`src/rtl/thermometer_spi_ctrl.sv`:
```
// SPI master and sample scheduler for a TMP125-style thermometer.
// Optional framing check on the sign-extension bit is enabled by defining THERM_FAULT_EN.
//
// state | meaning
// IDLE  | bus quiet, waiting for an auto or demand trigger
// SETUP | cs_n low, sclk high, CLK_DIV cycles before the first falling edge
// SHIFT | 16 sclk periods (low then high), sampling on each rising edge
// HOLD  | sclk high, cs_n low for CLK_DIV cycles after the last rising edge
// DONE  | cs_n high, result presented, pending trigger restarts immediately
module thermometer_spi_ctrl #(
    parameter int CLK_DIV       = 2,
    parameter int SAMPLE_PERIOD = 200
) (
    input  logic       i_clk,
    input  logic       i_rst,
    input  logic       i_enable,
    input  logic       i_read_req,
    output logic       o_spi_clk,
    output logic       o_spi_cs_n,
    output logic       o_spi_si,
    input  logic       i_spi_so,
    output logic [9:0] o_temp,
    output logic       o_temp_valid,
    output logic       o_busy,
    output logic       o_fault
);

    localparam int CW = (CLK_DIV > 1) ? $clog2(CLK_DIV) : 1;
    localparam int PW = $clog2(SAMPLE_PERIOD);
`ifdef THERM_FAULT_EN
    localparam int SW = 16;
`else
    // Without the framing check bit 15 is never looked at, so it is shifted out.
    localparam int SW = 15;
`endif

    typedef enum logic [2:0] {
        S_IDLE,
        S_SETUP,
        S_SHIFT,
        S_HOLD,
        S_DONE
    } state_t;

    state_t          r_state;
    logic [CW-1:0]   r_cnt;
    logic [3:0]      r_bits;
    logic [SW-1:0]   r_shreg;
    logic [PW-1:0]   r_period;
    logic            r_pend;
    logic            r_sclk;
    logic            r_cs_n;
    logic [9:0]      r_temp;
    logic            r_valid;
    logic            r_busy;
    logic            w_auto;
    logic            w_trig;

    assign w_auto = i_enable && (r_period == PW'(SAMPLE_PERIOD - 1));
    assign w_trig = w_auto || i_read_req;

    always_ff @(posedge i_clk or posedge i_rst) begin
        if (i_rst) begin
            r_period <= '0;
        end else if (!i_enable || w_auto) begin
            r_period <= '0;
        end else begin
            r_period <= r_period + 1'b1;
        end
    end

`ifdef THERM_FAULT_EN
    logic r_fault;
`endif

    always_ff @(posedge i_clk or posedge i_rst) begin
        if (i_rst) begin
            r_state <= S_IDLE;
            r_cnt   <= '0;
            r_bits  <= '0;
            r_shreg <= '0;
            r_pend  <= 1'b0;
            r_sclk  <= 1'b1;
            r_cs_n  <= 1'b1;
            r_temp  <= '0;
            r_valid <= 1'b0;
            r_busy  <= 1'b0;
`ifdef THERM_FAULT_EN
            r_fault <= 1'b0;
`endif
        end else begin
            r_valid <= 1'b0;
`ifdef THERM_FAULT_EN
            r_fault <= 1'b0;
`endif
            // DONE consumes triggers directly, so only mid-transaction ones are deferred.
            if (w_trig && r_state != S_IDLE && r_state != S_DONE) begin
                r_pend <= 1'b1;
            end
            case (r_state)
                S_IDLE: begin
                    if (w_trig) begin
                        r_state <= S_SETUP;
                        r_cs_n  <= 1'b0;
                        r_sclk  <= 1'b1;
                        r_busy  <= 1'b1;
                        r_cnt   <= CW'(CLK_DIV - 1);
                    end
                end
                S_SETUP: begin
                    if (r_cnt == '0) begin
                        r_state <= S_SHIFT;
                        r_sclk  <= 1'b0;
                        r_bits  <= 4'd15;
                        r_cnt   <= CW'(CLK_DIV - 1);
                    end else begin
                        r_cnt <= r_cnt - 1'b1;
                    end
                end
                S_SHIFT: begin
                    if (r_cnt != '0) begin
                        r_cnt <= r_cnt - 1'b1;
                    end else if (!r_sclk) begin
                        r_sclk  <= 1'b1;
                        r_shreg <= {r_shreg[SW-2:0], i_spi_so};
                        r_cnt   <= CW'(CLK_DIV - 1);
                    end else if (r_bits == 4'd0) begin
                        r_state <= S_HOLD;
                        r_cnt   <= CW'(CLK_DIV - 1);
                    end else begin
                        r_sclk <= 1'b0;
                        r_bits <= r_bits - 4'd1;
                        r_cnt  <= CW'(CLK_DIV - 1);
                    end
                end
                S_HOLD: begin
                    if (r_cnt == '0) begin
                        r_state <= S_DONE;
                        r_cs_n  <= 1'b1;
`ifdef THERM_FAULT_EN
                        if (r_shreg[15]) begin
                            r_fault <= 1'b1;
                        end else begin
                            r_temp  <= r_shreg[14:5];
                            r_valid <= 1'b1;
                        end
`else
                        r_temp  <= r_shreg[14:5];
                        r_valid <= 1'b1;
`endif
                    end else begin
                        r_cnt <= r_cnt - 1'b1;
                    end
                end
                S_DONE: begin
                    if (r_pend || w_trig) begin
                        r_state <= S_SETUP;
                        r_cs_n  <= 1'b0;
                        r_sclk  <= 1'b1;
                        r_pend  <= 1'b0;
                        r_cnt   <= CW'(CLK_DIV - 1);
                    end else begin
                        r_state <= S_IDLE;
                        r_busy  <= 1'b0;
                    end
                end
                default: begin
                    r_state <= S_IDLE;
                    r_cs_n  <= 1'b1;
                    r_sclk  <= 1'b1;
                    r_busy  <= 1'b0;
                end
            endcase
        end
    end

    assign o_spi_clk    = r_sclk;
    assign o_spi_cs_n   = r_cs_n;
    assign o_spi_si     = 1'b0;
    assign o_temp       = r_temp;
    assign o_temp_valid = r_valid;
    assign o_busy       = r_busy;
`ifdef THERM_FAULT_EN
    assign o_fault      = r_fault;
`else
    assign o_fault      = 1'b0;
`endif

endmodule

```
`config.mk`:
```
export PLATFORM = asap7
export DESIGN_NAME = thermometer_spi_ctrl
export DESIGN_NICKNAME = d
export VERILOG_FILES = /design/src/rtl/thermometer_spi_ctrl.sv
export SDC_FILE = /design/constraint.sdc
export NUM_CORES = 1
export LEC_CHECK = 0
export ABC_CLOCK_PERIOD_IN_PS = 370
export BUFFER_PORTS_ARGS = -buffer_cell BUFx2_ASAP7_75t_R
export CORE_MARGIN = 2
export CORE_UTILIZATION = 50
export CORNER = BC
export CTS_CLUSTER_DIAMETER = 5
export DETAILED_ROUTE_END_ITERATION = 8
export PLACE_DENSITY = 0.7
export SYNTH_ARGS = -nofsm -noshare
export SYNTH_HDL_FRONTEND = slang
export SYNTH_SLANG_ARGS = --single-unit
```
`constraint.sdc`:
```
# times in ps, capacitances in fF
create_clock -name i_clk -period 370 [get_ports i_clk]
set_input_delay 37 -clock i_clk [delete_from_list [all_inputs] [get_ports i_clk]]
set_output_delay 37 -clock i_clk [all_outputs]
set_load 0.5 [all_outputs]
```
---- Yosys cells after proc, flatten, opt, wreduce, memory -nomap -nowiden ----
Cells that the tools add are included.
storage, ports and cells
  register bits after elaboration ......... 46
  input bits .............................. 5
  output and inout port bits .............. 16
  word-level logic and storage cells ...... 91
cells by class
  add/subtract/negate cells ............... 3
  equality and inequality tests ........... 15
  muxes and demuxes ....................... 35
  bitwise operators ....................... 5
  reduce and logical (&&, ||, !) cells .... 22
operators with widths
  operator                                          count
  2-to-1 mux 1 bit                                  18
  2-to-1 mux 3 bit                                  6
  != test 2 bit, second input constant              9
  2-to-1 mux 4 bit                                  4
  one-hot mux 3 bit (5 select lines)                1
  AND reduction 5 bit                               2
  AND reduction 3 bit                               3
  adder 8 x 1 -> 8 bit, second input constant       1
  == test 8 bit, second input constant              1
  2-to-1 mux 8 bit                                  1
  one-hot mux 1 bit (4 select lines)                2
  one-hot mux 4 bit (2 select lines)                1
  == test 3 x 2 -> 1 bit, second input constant     2
  AND reduction 6 bit                               1
  NOT 1 bit                                         5
  one-hot mux 1 bit (5 select lines)                1
  logical NOT 4 bit                                 1
  AND reduction 4 bit                               1
  nonzero test 4 bit                                1
  subtractor 4 x 1 -> 4 bit, second input constant  1
  == test 3 x 1 -> 1 bit, second input constant     1
  == test 3 bit, second input constant              1
  logical AND 1 bit                                 3
  logical NOT 3 bit                                 1
  10 further kinds                                  12

---- Depth between registers and ports, before layout ----
Gate-level depths: netlist of run 1.
  depth after elaboration ................. 8
  depth in mapped cells ................... 7
  depth with buffers taken out ............ 5

---- Worst setup path before layout of run 1 ----
No wires, ideal clock.
  kind .................................... flip-flop to flip-flop
  start point ............................. reg r_period[0]
  end point ............................... reg r_period[7]
  setup time .............................. 14.6 ps
  arrival ................................. 171.9 ps
  data required time ...................... 355.4 ps
  setup slack ............................. 183.5 ps
  stages on the path, launching flop included .. 6
  buffers on the path ..................... 0
  period minus slack after synthesis ...... 186.5 ps
  cells stage by stage .................... DFFASRHQNx1 > OR4x2 > OR3x1 > OR2x2 > XOR2x2 > AND2x2
between the ends
  longest elaborated chain between the ends .. 4
  elaborated cells between the ends (all ways) .. 5
  classes of those cells .................. 1 x add/sub; 1 x eq/ne; 1 x mux; 2 x reduce/logical
ends and longest elaborated chain
  what                                                                          line  source
  start: declaration                                                            49    logic [PW-1:0] r_period;
  start signal: assignment                                                      68    r_period <= r_period + 1'b1;
  parallel branches: the longest is 3 deep, another holds adder 8 x 1 -> 8 bit  n/a
  2-to-1 mux 8 bit *                                                            65    end else if (!i_enable || w_auto) begin
Every way passes the cells marked *.
A chain may end at the register's enable or synchronous reset.

---- Worst setup path in the final report of run 1 ----
  start point ............................. reg r_state[1]
  end point ............................... reg r_shreg[0]
between the ends
  longest elaborated chain between the ends .. 2
ends and longest elaborated chain
  what                           line  source
  start: declaration             45    state_t r_state;
  start signal: assignment       78    r_state <= S_IDLE;
  start signal: assignment       103   r_state <= S_SETUP;
  start signal: assignment       112   r_state <= S_SHIFT;
  == test 3 x 2 -> 1 bit         100   case (r_state)
  AND reduction 3 bit (no line)  n/a
  end signal: assignment         125   r_shreg <= {r_shreg[SW-2:0], i_spi_so};
  end: declaration               48    logic [SW-1:0] r_shreg;
No other way between the ends.

==> results by group, run 1 <==
Power and ir drop
  • VDD IR-drop max: between 2 and 3 mV
  • Comb pwr share: between 6 and 7%
  • Pleak: 0.01855 uW
  • PwrDens: 6795 mW/mm2
  • Reg power frac: ~51%
  • Clock power share: 42.9%
  • PnR Total Power: roughly 260 uW
  • Switch Pwr: 72.52 uW
  • Switching portion of total power: roughly 28%
  • Int Pwr: 182.8 uW

Timing
  • Min Tclk post-route: roughly 230 ps
  • Relative slew slack: approximately two fifths
  • Post-Route Setup TNS: 0 ps
  • Final setup fails: 0
  • Final period util: around 62%
  • RSZ-0062 raised after global routing: no
  • Fin. max-slew vios: 0
  • Skew final: roughly 3.6 ps
  • Measured slew at the worst slew-check pin: between 150 and 200 ps
  • Count of final hold-check violations: 0
  • Max frequency: between 4 and 5 GHz
  • Fin worst setup slack: 139.3 ps

Synth
  • Top cell types by occurrence after synthesis: DFFASRHQNx1 (46), NAND2x1 (25), INVx1 (21)
  • Yosys top cell area share: a little over half
  • Top-count cell post-synth: DFFASRHQNx1
  • Synth top area cells: DFFASRHQNx1 (53%), NAND2x1 (6.7%), AOI21x1 (5.7%), AND2x2 (5.4%), OA21x2 (4.4%)
  • Yosys reg bits: 46
  • Area share of fa/ha/maj cells after synthesis: less than 1%
  • Largest area contributor in the netlist: DFFASRHQNx1
  • Synth Cell Area: about 33 um2
  • FFs w/ async S/R, synth: 100.0%
  • Synth Instances: 212
  • Seq/Total Area, Yosys: ~53%
  • Largest family of logic cells by synthesized area: simple AND/OR/NAND/NOR gates
  • Simple-gate share of the synthesized area: between 20 and 25%
  • Syn_area_per_cell: approximately 0.15 um2
  • Fraction of synthesized cell area in xor and xnor cells: 0.9821%
  • Distinct cells, synth: 34
  • Most used DFF post-synth: DFFASRHQNx1
  • Yosys Warn Count: 1
  • Compound-gate portion of the synthesized area: 16.83%

Place
  • Final GP Congestion: between 0.5 and 0.6
  • I/O Buffers: 18
  • Worst slack, placed: between 100 and 150 ps
  • DP Wirelength: 358.6 um

Setup path
  • Crit Path Class: reg2reg
  • CP startpoint kind: register
  • CP required: approximately 400 ps
  • R2R cell count: 5
  • Worst Path Max Fanout: 16
  • Worst Path Arrival: between 200 and 300 ps
  • Crit. End Element: register

Detailed routing
  • WL final: 481 um
  • Vias after detailed routing: around 1.9k
  • DR WL/cell: 1.449 um
  • Initial DRC Count: 96
  • DRC Markers: 0
  • Post-route ant nets: 0
  • Initial DRT Pass Iterations: 3
  • Vias per cell: approximately 5.7

Clock tree
  • H-tree depth: 2
  • Setup Buffers After CTS: 0
  • Worst-skew pair later-pin latency: between 30 and 40 ps
  • PostCTS Resize Cnt: 0
  • CTS tree: built
  • Worst-path clk slew: roughly 29 ps
  • CTS buffer count: 5
  • Hold buffers post-CTS: 0
  • CTS max path bufs: 2
  • Clock Tree Root: BUFx2
  • CTS Sinks: 46

Flow run
  • Maximum capacitance violations: 0

Floorplanning
  • Rows: 29
  • Initial Util: between 50% and 60%
  • Die H: between 10 and 15 um
  • Core area: about 63 um2
  • Die width: approximately 12 um
  • Count of boundary I/O pins: 21
  • Total Die Area: 146.0 um2

Worst hold path
  • Hold Path Cell Cnt: 2
  • Hold WC Path Type: in2reg

Global routing
  • First-pass GRT wire length: around 830 um
  • Vias in the first global route: around 1.8k
  • Gr usage total: approximately 4.2%
  • Largest net degree at the start of global routing: 33
  • Residual overflow from global routing: 0

Cells and area
  • Syn-to-layout area delta: 15.05%
  • N_diodes: 0
  • Nets: between 200 and 300
  • Fraction of layout cells with a size suffix above 1: between 20 and 30%
  • FILL cells: roughly 330

Outcome
  • Status: finished clean
[placed cells by master, fill, tap and decap left out, types with 2 or more instances in the layout]
cell         instances
AND4x1               3
AND3x1               9
BUFx2               24
TIELOx1              2
XOR2x2               2
DFFASRHQNx1         46
AO32x1               2
INVx1               21
AOI22x1              4
OA21x2              14
AND2x2              20
NOR2x1               3
NAND2x1             25
AO21x1               9
OR4x1                3
OAI21x1              3
OR2x2                5
OR3x1                3
AOI21x1             16
TIEHIx1             46
[flip-flops by register name (all words and copies together), names as in the netlist]
name and cells:
r_shreg 15, o_temp 10, r_period 8, r_bits 4
r_state 3, o_busy 1, o_spi_clk 1, o_spi_cs_n 1
o_temp_valid 1, r_cnt 1, r_pend 1
[power groups by stage]
stage / Sequential, uW / Combinational (uW) / Clock, uW
2_1_floorplan: 133 / 13.8 / 0
3_3_place_gp: 133 / 15.9 / 0
3_5_place_dp: 134 / 16.1 / 0
4_1_cts: 130 / 16.1 / 112
5_1_grt: 130 / 17.4 / 118
6_report: 130 / 16.1 / 110
[per-stage QoR]
| step | instances | util [%] | area [um2] | hold slack, ps |
|---|---|---|---|---|
| 5_1_grt | 332 | 60.04 | 37.57 | 6.966 |
| 3_5_place_dp | 324 | 58.69 | 36.73 | 38.94 |
| 3_3_place_gp | 324 | 58.69 | 36.73 | 38.57 |
| 4_1_cts | 332 | 60.04 | 37.57 | 8.708 |
| 2_1_floorplan | 258 | - | 34.67 | 35.79 |
| 6_report | 332 | 60.04 | 37.57 | 8.966 |
[cell families after synthesis]
logic type,count (synthesis)
compound gates,50
xor+xnor,2
fa+ha+maj,1
buf+inv,34
flops,46
other cells,2
simple gates,77
[per-layer routing]
metal	global-route usage [%]	vias to the layer above	routed length, um
M4	1.288	13	32
M1	-	763	-
M7	0	-	0
M5	1.212	0	12
M3	7.895	56	229
M2	10.17	1074	206
M6	0	0	0
[final timing paths]
path / start / to / slack [ps]
max: r_state[1] / r_shreg[0] / 139
min: i_enable / r_period[2] / 9
max reg2reg: r_state[1] / r_shreg[0] / 139
min reg2reg: r_shreg[3] / r_shreg[3] / 39
max in group asynchronous: i_rst / r_shreg[3] / 247
min in group asynchronous: i_rst / r_period[3] / 43
[worst max-delay path, stage by stage, from the launching register on]
cell and delay (ps):
DFFASRHQNx1 73, INVx4 15, NAND2x1 15, OR4x1 73, NAND2x1 21, OA21x2 18
[layout make-up]
cell class	instances	area (um2)	share of cell area [%]
Inverter	23	1.064	2.833
Tie cell	48	2.100	5.588
Tap cell	58	1.691	4.501
Clock buffer	8	0.8456	2.251
Multi-Input combinational cell	130	13.03	34.69
Timing Repair Buffer	19	1.400	3.725
Sequential cell	46	17.44	46.41
(Power assumes the default switching activity.)
==> inputs of run 2 (changes only) <==
ABC_CLOCK_PERIOD_IN_PS = 230   (was 370)
clock period = 230 ps   (was 370 ps; I/O delays follow)
==> results by group, run 2 (synthesized netlist as in run 1, its figures left out) <==
Detailed routing
  • Post-route ant nets: 0
  • DRC Markers: 0
  • WL final: approximately 470 um
  • Vias per cell: roughly 5.7
  • DR WL M3: about 230 um
  • Initial DRT Pass Iterations: 3
  • Routed wl M4: between 30 and 40 um
  • DR WL/cell: about 1.4 um
  • WL M2: around 200 um
  • Vias after detailed routing: between 1.5k and 2k
  • Initial DRC Count: 42

Setup path
  • CP max stage delay: 58 ps
  • Worst-path cell chain: OR4x2, OR3x1, OR2x2, XOR2x2, AND2x2
  • Crit path max-delay cell type: DFFASRHQNx1
  • Worst Path Arrival: around 230 ps
  • Worst reg2reg setup slack: 34 ps
  • Worst Path Max Fanout: 5
  • Buf/Inv on CP: 0
  • Crit Path Class: reg2reg
  • Top Family by Delay on Critical Path: simple AND/OR/NAND/NOR gates
  • Crit. End Element: register
  • CP required: about 260 ps
  • CP startpoint kind: register

Clock tree
  • CTS buffer count: 5
  • Setup Buffers After CTS: 0
  • Clock Tree Root: BUFx2
  • CTS tree: built
  • H-tree depth: 2
  • Worst-skew pair later-pin latency: about 42 ps
  • CTS max path bufs: 2
  • Worst-path clk slew: 33 ps
  • CTS Sinks: 46

Cells and area
  • Most frequent cells in the layout: DFFASRHQNx1 (46), TIEHIx1 (46), NAND2x1 (25), BUFx2 (25), INVx1 (21)
  • Nets: 285
  • Fraction of layout cells with a size suffix above 1: 29.54%
  • Biggest register: r_shreg
  • N_diodes: 0
  • Syn-to-layout area delta: 16.83%
  • Largest register FFs: 15

Flow run
  • Maximum capacitance violations: 0

Timing
  • Measured slew at the worst slew-check pin: ~120 ps
  • Hold Slack: roughly 4.9 ps
  • Fin. max-slew vios: 0
  • Relative slew slack: 62.43%
  • Skew final: 4.381 ps
  • Final setup fails: 0
  • Post-Route Setup TNS: 0 ps
  • Final period util: about 85%
  • Min Tclk post-route: around 200 ps
  • Max frequency: 5.093 GHz
  • Count of final hold-check violations: 0
  • RSZ-0062 raised after global routing: no

Power and ir drop
  • VDD IR-drop max: 3.354 mV
  • PnR Total Power: 405.6 uW
  • Pleak: between 0.015 and 0.02 uW
  • PwrDens: around 11000 mW/mm2

Global routing
  • Largest net degree at the start of global routing: 30
  • Vias in the first global route: 1834
  • First-pass GRT wire length: ~820 um
  • Residual overflow from global routing: 0
  • Gr usage total: between 4 and 5%

Floorplanning
  • Count of boundary I/O pins: 21
  • Die width: ~12 um
  • Total Die Area: between 100 and 150 um2
  • Core area: around 63 um2
  • Initial Util: 52.19%
  • Rows: 29
  • Die H: about 12 um

Outcome
  • Status: finished clean

Place
  • DP Wirelength: ~350 um
  • Final GP Congestion: slightly above 0.5
  • I/O Buffers: 18

Worst hold path
  • Hold WC Path Type: in2reg
## run 2: cell type report
type	instances	area [um2]
fillers	344	24.42
flip-flops and latches	46	17.44
multi-input cells	130	13.03
tie cells	48	2.100
repair buffers	26	2.041
well taps	58	1.691
inverters	23	1.064
clock buffers	6	0.5978
clock inverters	2	0.1895
## run 2: repair_timing
| item | 4_1_cts | 5_1_grt |
|---|---|---|
| gates resized for setup | 0 | 0 |
| hold buffers | 2 | 0 |
| hold endpoints to repair | 5 | 0 |
## run 2: metal layers
metal / vias up / share of wire, % / global-route usage, %
M7: - / 0 / 0
M1: 777 / - / -
M5: 0 / 2.5 / 1.378
M6: 0 / 0 / 0
M3: 62 / 48 / 7.466
M4: 13 / 7.0 / 1.422
M2: 1091 / 42 / 10.03
## run 2: final timing paths
| check | depth (start not counted) | to | from |
|---|---|---|---|
| setup / recovery | 5 | r_period[7] | r_period[0] |
| hold / removal | 3 | r_shreg[0] | i_spi_so |
| setup reg to reg | 5 | r_period[7] | r_period[0] |
| hold reg to reg | 1 | r_shreg[1] | r_shreg[1] |
| max in group asynchronous | 3 | r_shreg[1] | i_rst |
| min in group asynchronous | 2 | r_state[0] | i_rst |
## run 2: where the power goes
group / internal (uW) / switching (uW)
clock: 66.4 / 104
combinational: 9.09 / 17.9
sequential: 202 / 6.47
total: 277 / 128
## run 2: worst register-to-register path: stages, from the launching register on
cell and delay, ps:
DFFASRHQNx1 58, OR4x2 41, OR3x1 28, OR2x2 21, XOR2x2 24, AND2x2 14
## run 2: stage by stage
stage / worst slack, ps / cells / instance area (um2) / util (%)
detailed placement: 38.47 / 329 / 37.22 / 59.48
global route: 29.58 / 339 / 38.16 / 60.97
floorplan: 43.49 / 258 / 34.67 / -
finish: 33.67 / 339 / 38.16 / 60.97
CTS: 33.98 / 339 / 38.16 / 60.97
global placement: 40.91 / 329 / 37.22 / 59.48
==> inputs of run 3 (changes only) <==
CORE_MARGIN = 0.75   (was 2)
==> results by group, run 3 (synthesized netlist as in run 1, its figures left out) <==
Outcome
  • Status: finished clean

Cells and area
  • Biggest register: r_shreg
  • N_diodes: 0
  • Most frequent cells in the layout: DFFASRHQNx1 (46), TIEHIx1 (46), NAND2x1 (25), BUFx2 (25), INVx1 (21)
  • Nets: approximately 280
  • Largest register FFs: 15
  • Fraction of layout cells with a size suffix above 1: about 29%
  • Syn-to-layout area delta: 15.89%
  • FILL cells: ~370

Setup path
  • Worst Path Arrival: between 200 and 250 ps
  • CP startpoint kind: register
  • CP max stage delay: roughly 74 ps
  • Crit path launch: r_state[1]
  • Worst-path cell chain: INVx4, NAND2x1, OR4x1, BUFx3, AOI21x1
  • Crit path max-delay cell type: DFFASRHQNx1
  • CP required: between 200 and 300 ps
  • CP endpoint: r_shreg[12]
  • Worst Path Max Fanout: 14
  • RR Endpoint: r_shreg[12]
  • R2R cell count: 5
  • Buf/Inv on CP: 2
  • Crit Path Class: reg2reg
  • Worst reg2reg setup slack: approximately 31 ps
  • Crit. End Element: register
  • Crit Reg-Reg Startpoint: r_state[1]
  • Top Family by Delay on Critical Path: flip-flops
  • CP Depth: 5

Floorplanning
  • Initial Util: between 50% and 60%
  • Count of boundary I/O pins: 21
  • Die width: 9.581 um
  • Rows: 29
  • Die H: 9.581 um
  • Total Die Area: between 90 and 100 um2
  • Core area: approximately 63 um2

Detailed routing
  • Vias per cell: roughly 5.8
  • Vias after detailed routing: 1970
  • Routed wl M4: about 37 um
  • WL final: between 400 and 500 um
  • Initial DRC Count: 21
  • DR WL/cell: between 1 and 1.5 um
  • DR WL M3: approximately 230 um
  • DRC Markers: 0
  • Post-route ant nets: 0
  • WL M2: approximately 180 um
  • Initial DRT Pass Iterations: 2

Power and ir drop
  • VDD IR-drop max: 2.744 mV
  • Switching portion of total power: between 30% and 40%
  • Comb pwr share: ~7.0%
  • Pleak: about 0.019 uW
  • Clock power share: between 30 and 40%
  • Reg power frac: a little over half
  • Switch Pwr: 134.2 uW
  • PnR Total Power: about 390 uW
  • PwrDens: 10200 mW/mm2
  • Int Pwr: 252.0 uW

Global routing
  • Residual overflow from global routing: 0
  • GR peak layer: M2
  • Gr usage total: around 6.9%
  • M3 GRT Util: between 10 and 15%
  • First-pass GRT wire length: 803 um
  • M4 usage: 2.558%
  • M2 Usage GRT: between 10% and 20%
  • Largest net degree at the start of global routing: 30
  • Vias in the first global route: roughly 1.8k

Timing
  • Min Tclk post-route: around 200 ps
  • RSZ-0062 raised after global routing: no
  • Relative slew slack: between 60% and 70%
  • Final period util: a little under 90%
  • Max frequency: roughly 5 GHz
  • Fin. max-slew vios: 0
  • Final setup fails: 0
  • Hold Slack: 3.074 ps
  • Post-Route Setup TNS: 0 ps
  • Count of final hold-check violations: 0
  • Skew final: between 4 and 5 ps
  • Measured slew at the worst slew-check pin: ~120 ps

Clock tree
  • CTS buffer count: 5
  • H-tree depth: 2
  • Clock Tree Root: BUFx2
  • Worst-path clk slew: around 34 ps
  • CTS max path bufs: 2
  • CTS tree: built
  • PostCTS Resize Cnt: 0
  • CTS Sinks: 46
  • Worst-skew pair later-pin latency: 42 ps

Place
  • DP Wirelength: about 340 um
  • Final GP Congestion: approximately 0.54
  • I/O Buffers: 18

Flow run
  • Maximum capacitance violations: 0

Worst hold path
  • Hold WC Path Type: in2async
-- run 3: changes by cell type in the layout (fill, tap and decap cells not counted), sizes merged --
cell / delta
BUF: -3
INV: +1
-- run 3: worst min path at each step --
stage                from     endpoint  slack, ps  cells after the start
2_1_floorplan    i_enable  r_period[2]         22                      1
3_3_place_gp   r_shreg[1]   r_shreg[1]         39                      1
3_5_place_dp   r_shreg[2]   r_shreg[2]         39                      1
4_1_cts             i_rst  r_period[3]          3                      2
5_1_grt          i_enable  r_period[4]          2                      3
6_report            i_rst  r_period[1]          3                      2
-- run 3: power by group through the flow --
stage | registers (uW) | clock network [uW] | logic (uW)
2_1_floorplan | 214 | 0 | 22.2
3_3_place_gp | 215 | 0 | 25.9
3_5_place_dp | 215 | 0 | 26.1
4_1_cts | 208 | 153 | 26.8
5_1_grt | 209 | 162 | 29.1
6_report | 208 | 151 | 27.0
-- run 3: final cells by class --
cell class	instances	area, um2	share of cell area, %
tie cells	48	2.100	5.547
clock inverters	3	0.2916	0.7704
multi-input cells	130	13.03	34.44
inverters	23	1.064	2.812
repair buffers	24	1.866	4.931
flip-flops and latches	46	17.44	46.07
well taps	58	1.691	4.468
clock buffers	5	0.3645	0.9630
-- run 3: routing by layer --
metal	vias up	part of all wire (%)
M7	-	0
M6	0	0
M5	0	1.7
M4	9	8.0
M3	68	51
M2	1120	39
M1	773	-
-- run 3: repair_timing --
action / CTS / global route
setup buffers: 0 / 0
hold endpoints to repair: 5 / 0
setup endpoints to repair: 0 / 0
hold buffers: 2 / 0
-- run 3: worst register-to-register path, stage by stage (launching register included) --
cell	delay [ps]
DFFASRHQNx1	74
INVx4	16
NAND2x1	15
OR4x1	36
BUFx3	29
AOI21x1	16
-- run 3: stage by stage --
step / instances / utilization, % / worst slack, ps / instance area (um2)
final: 337 / 60.08 / 30.62 / 37.85
after floorplan: 258 / - / 43.49 / 34.67
after detailed placement: 327 / 58.81 / 37.86 / 37.05
after global routing: 337 / 60.08 / 23.73 / 37.85
after global placement: 327 / 58.81 / 38.29 / 37.05
after CTS: 337 / 60.08 / 32.57 / 37.85
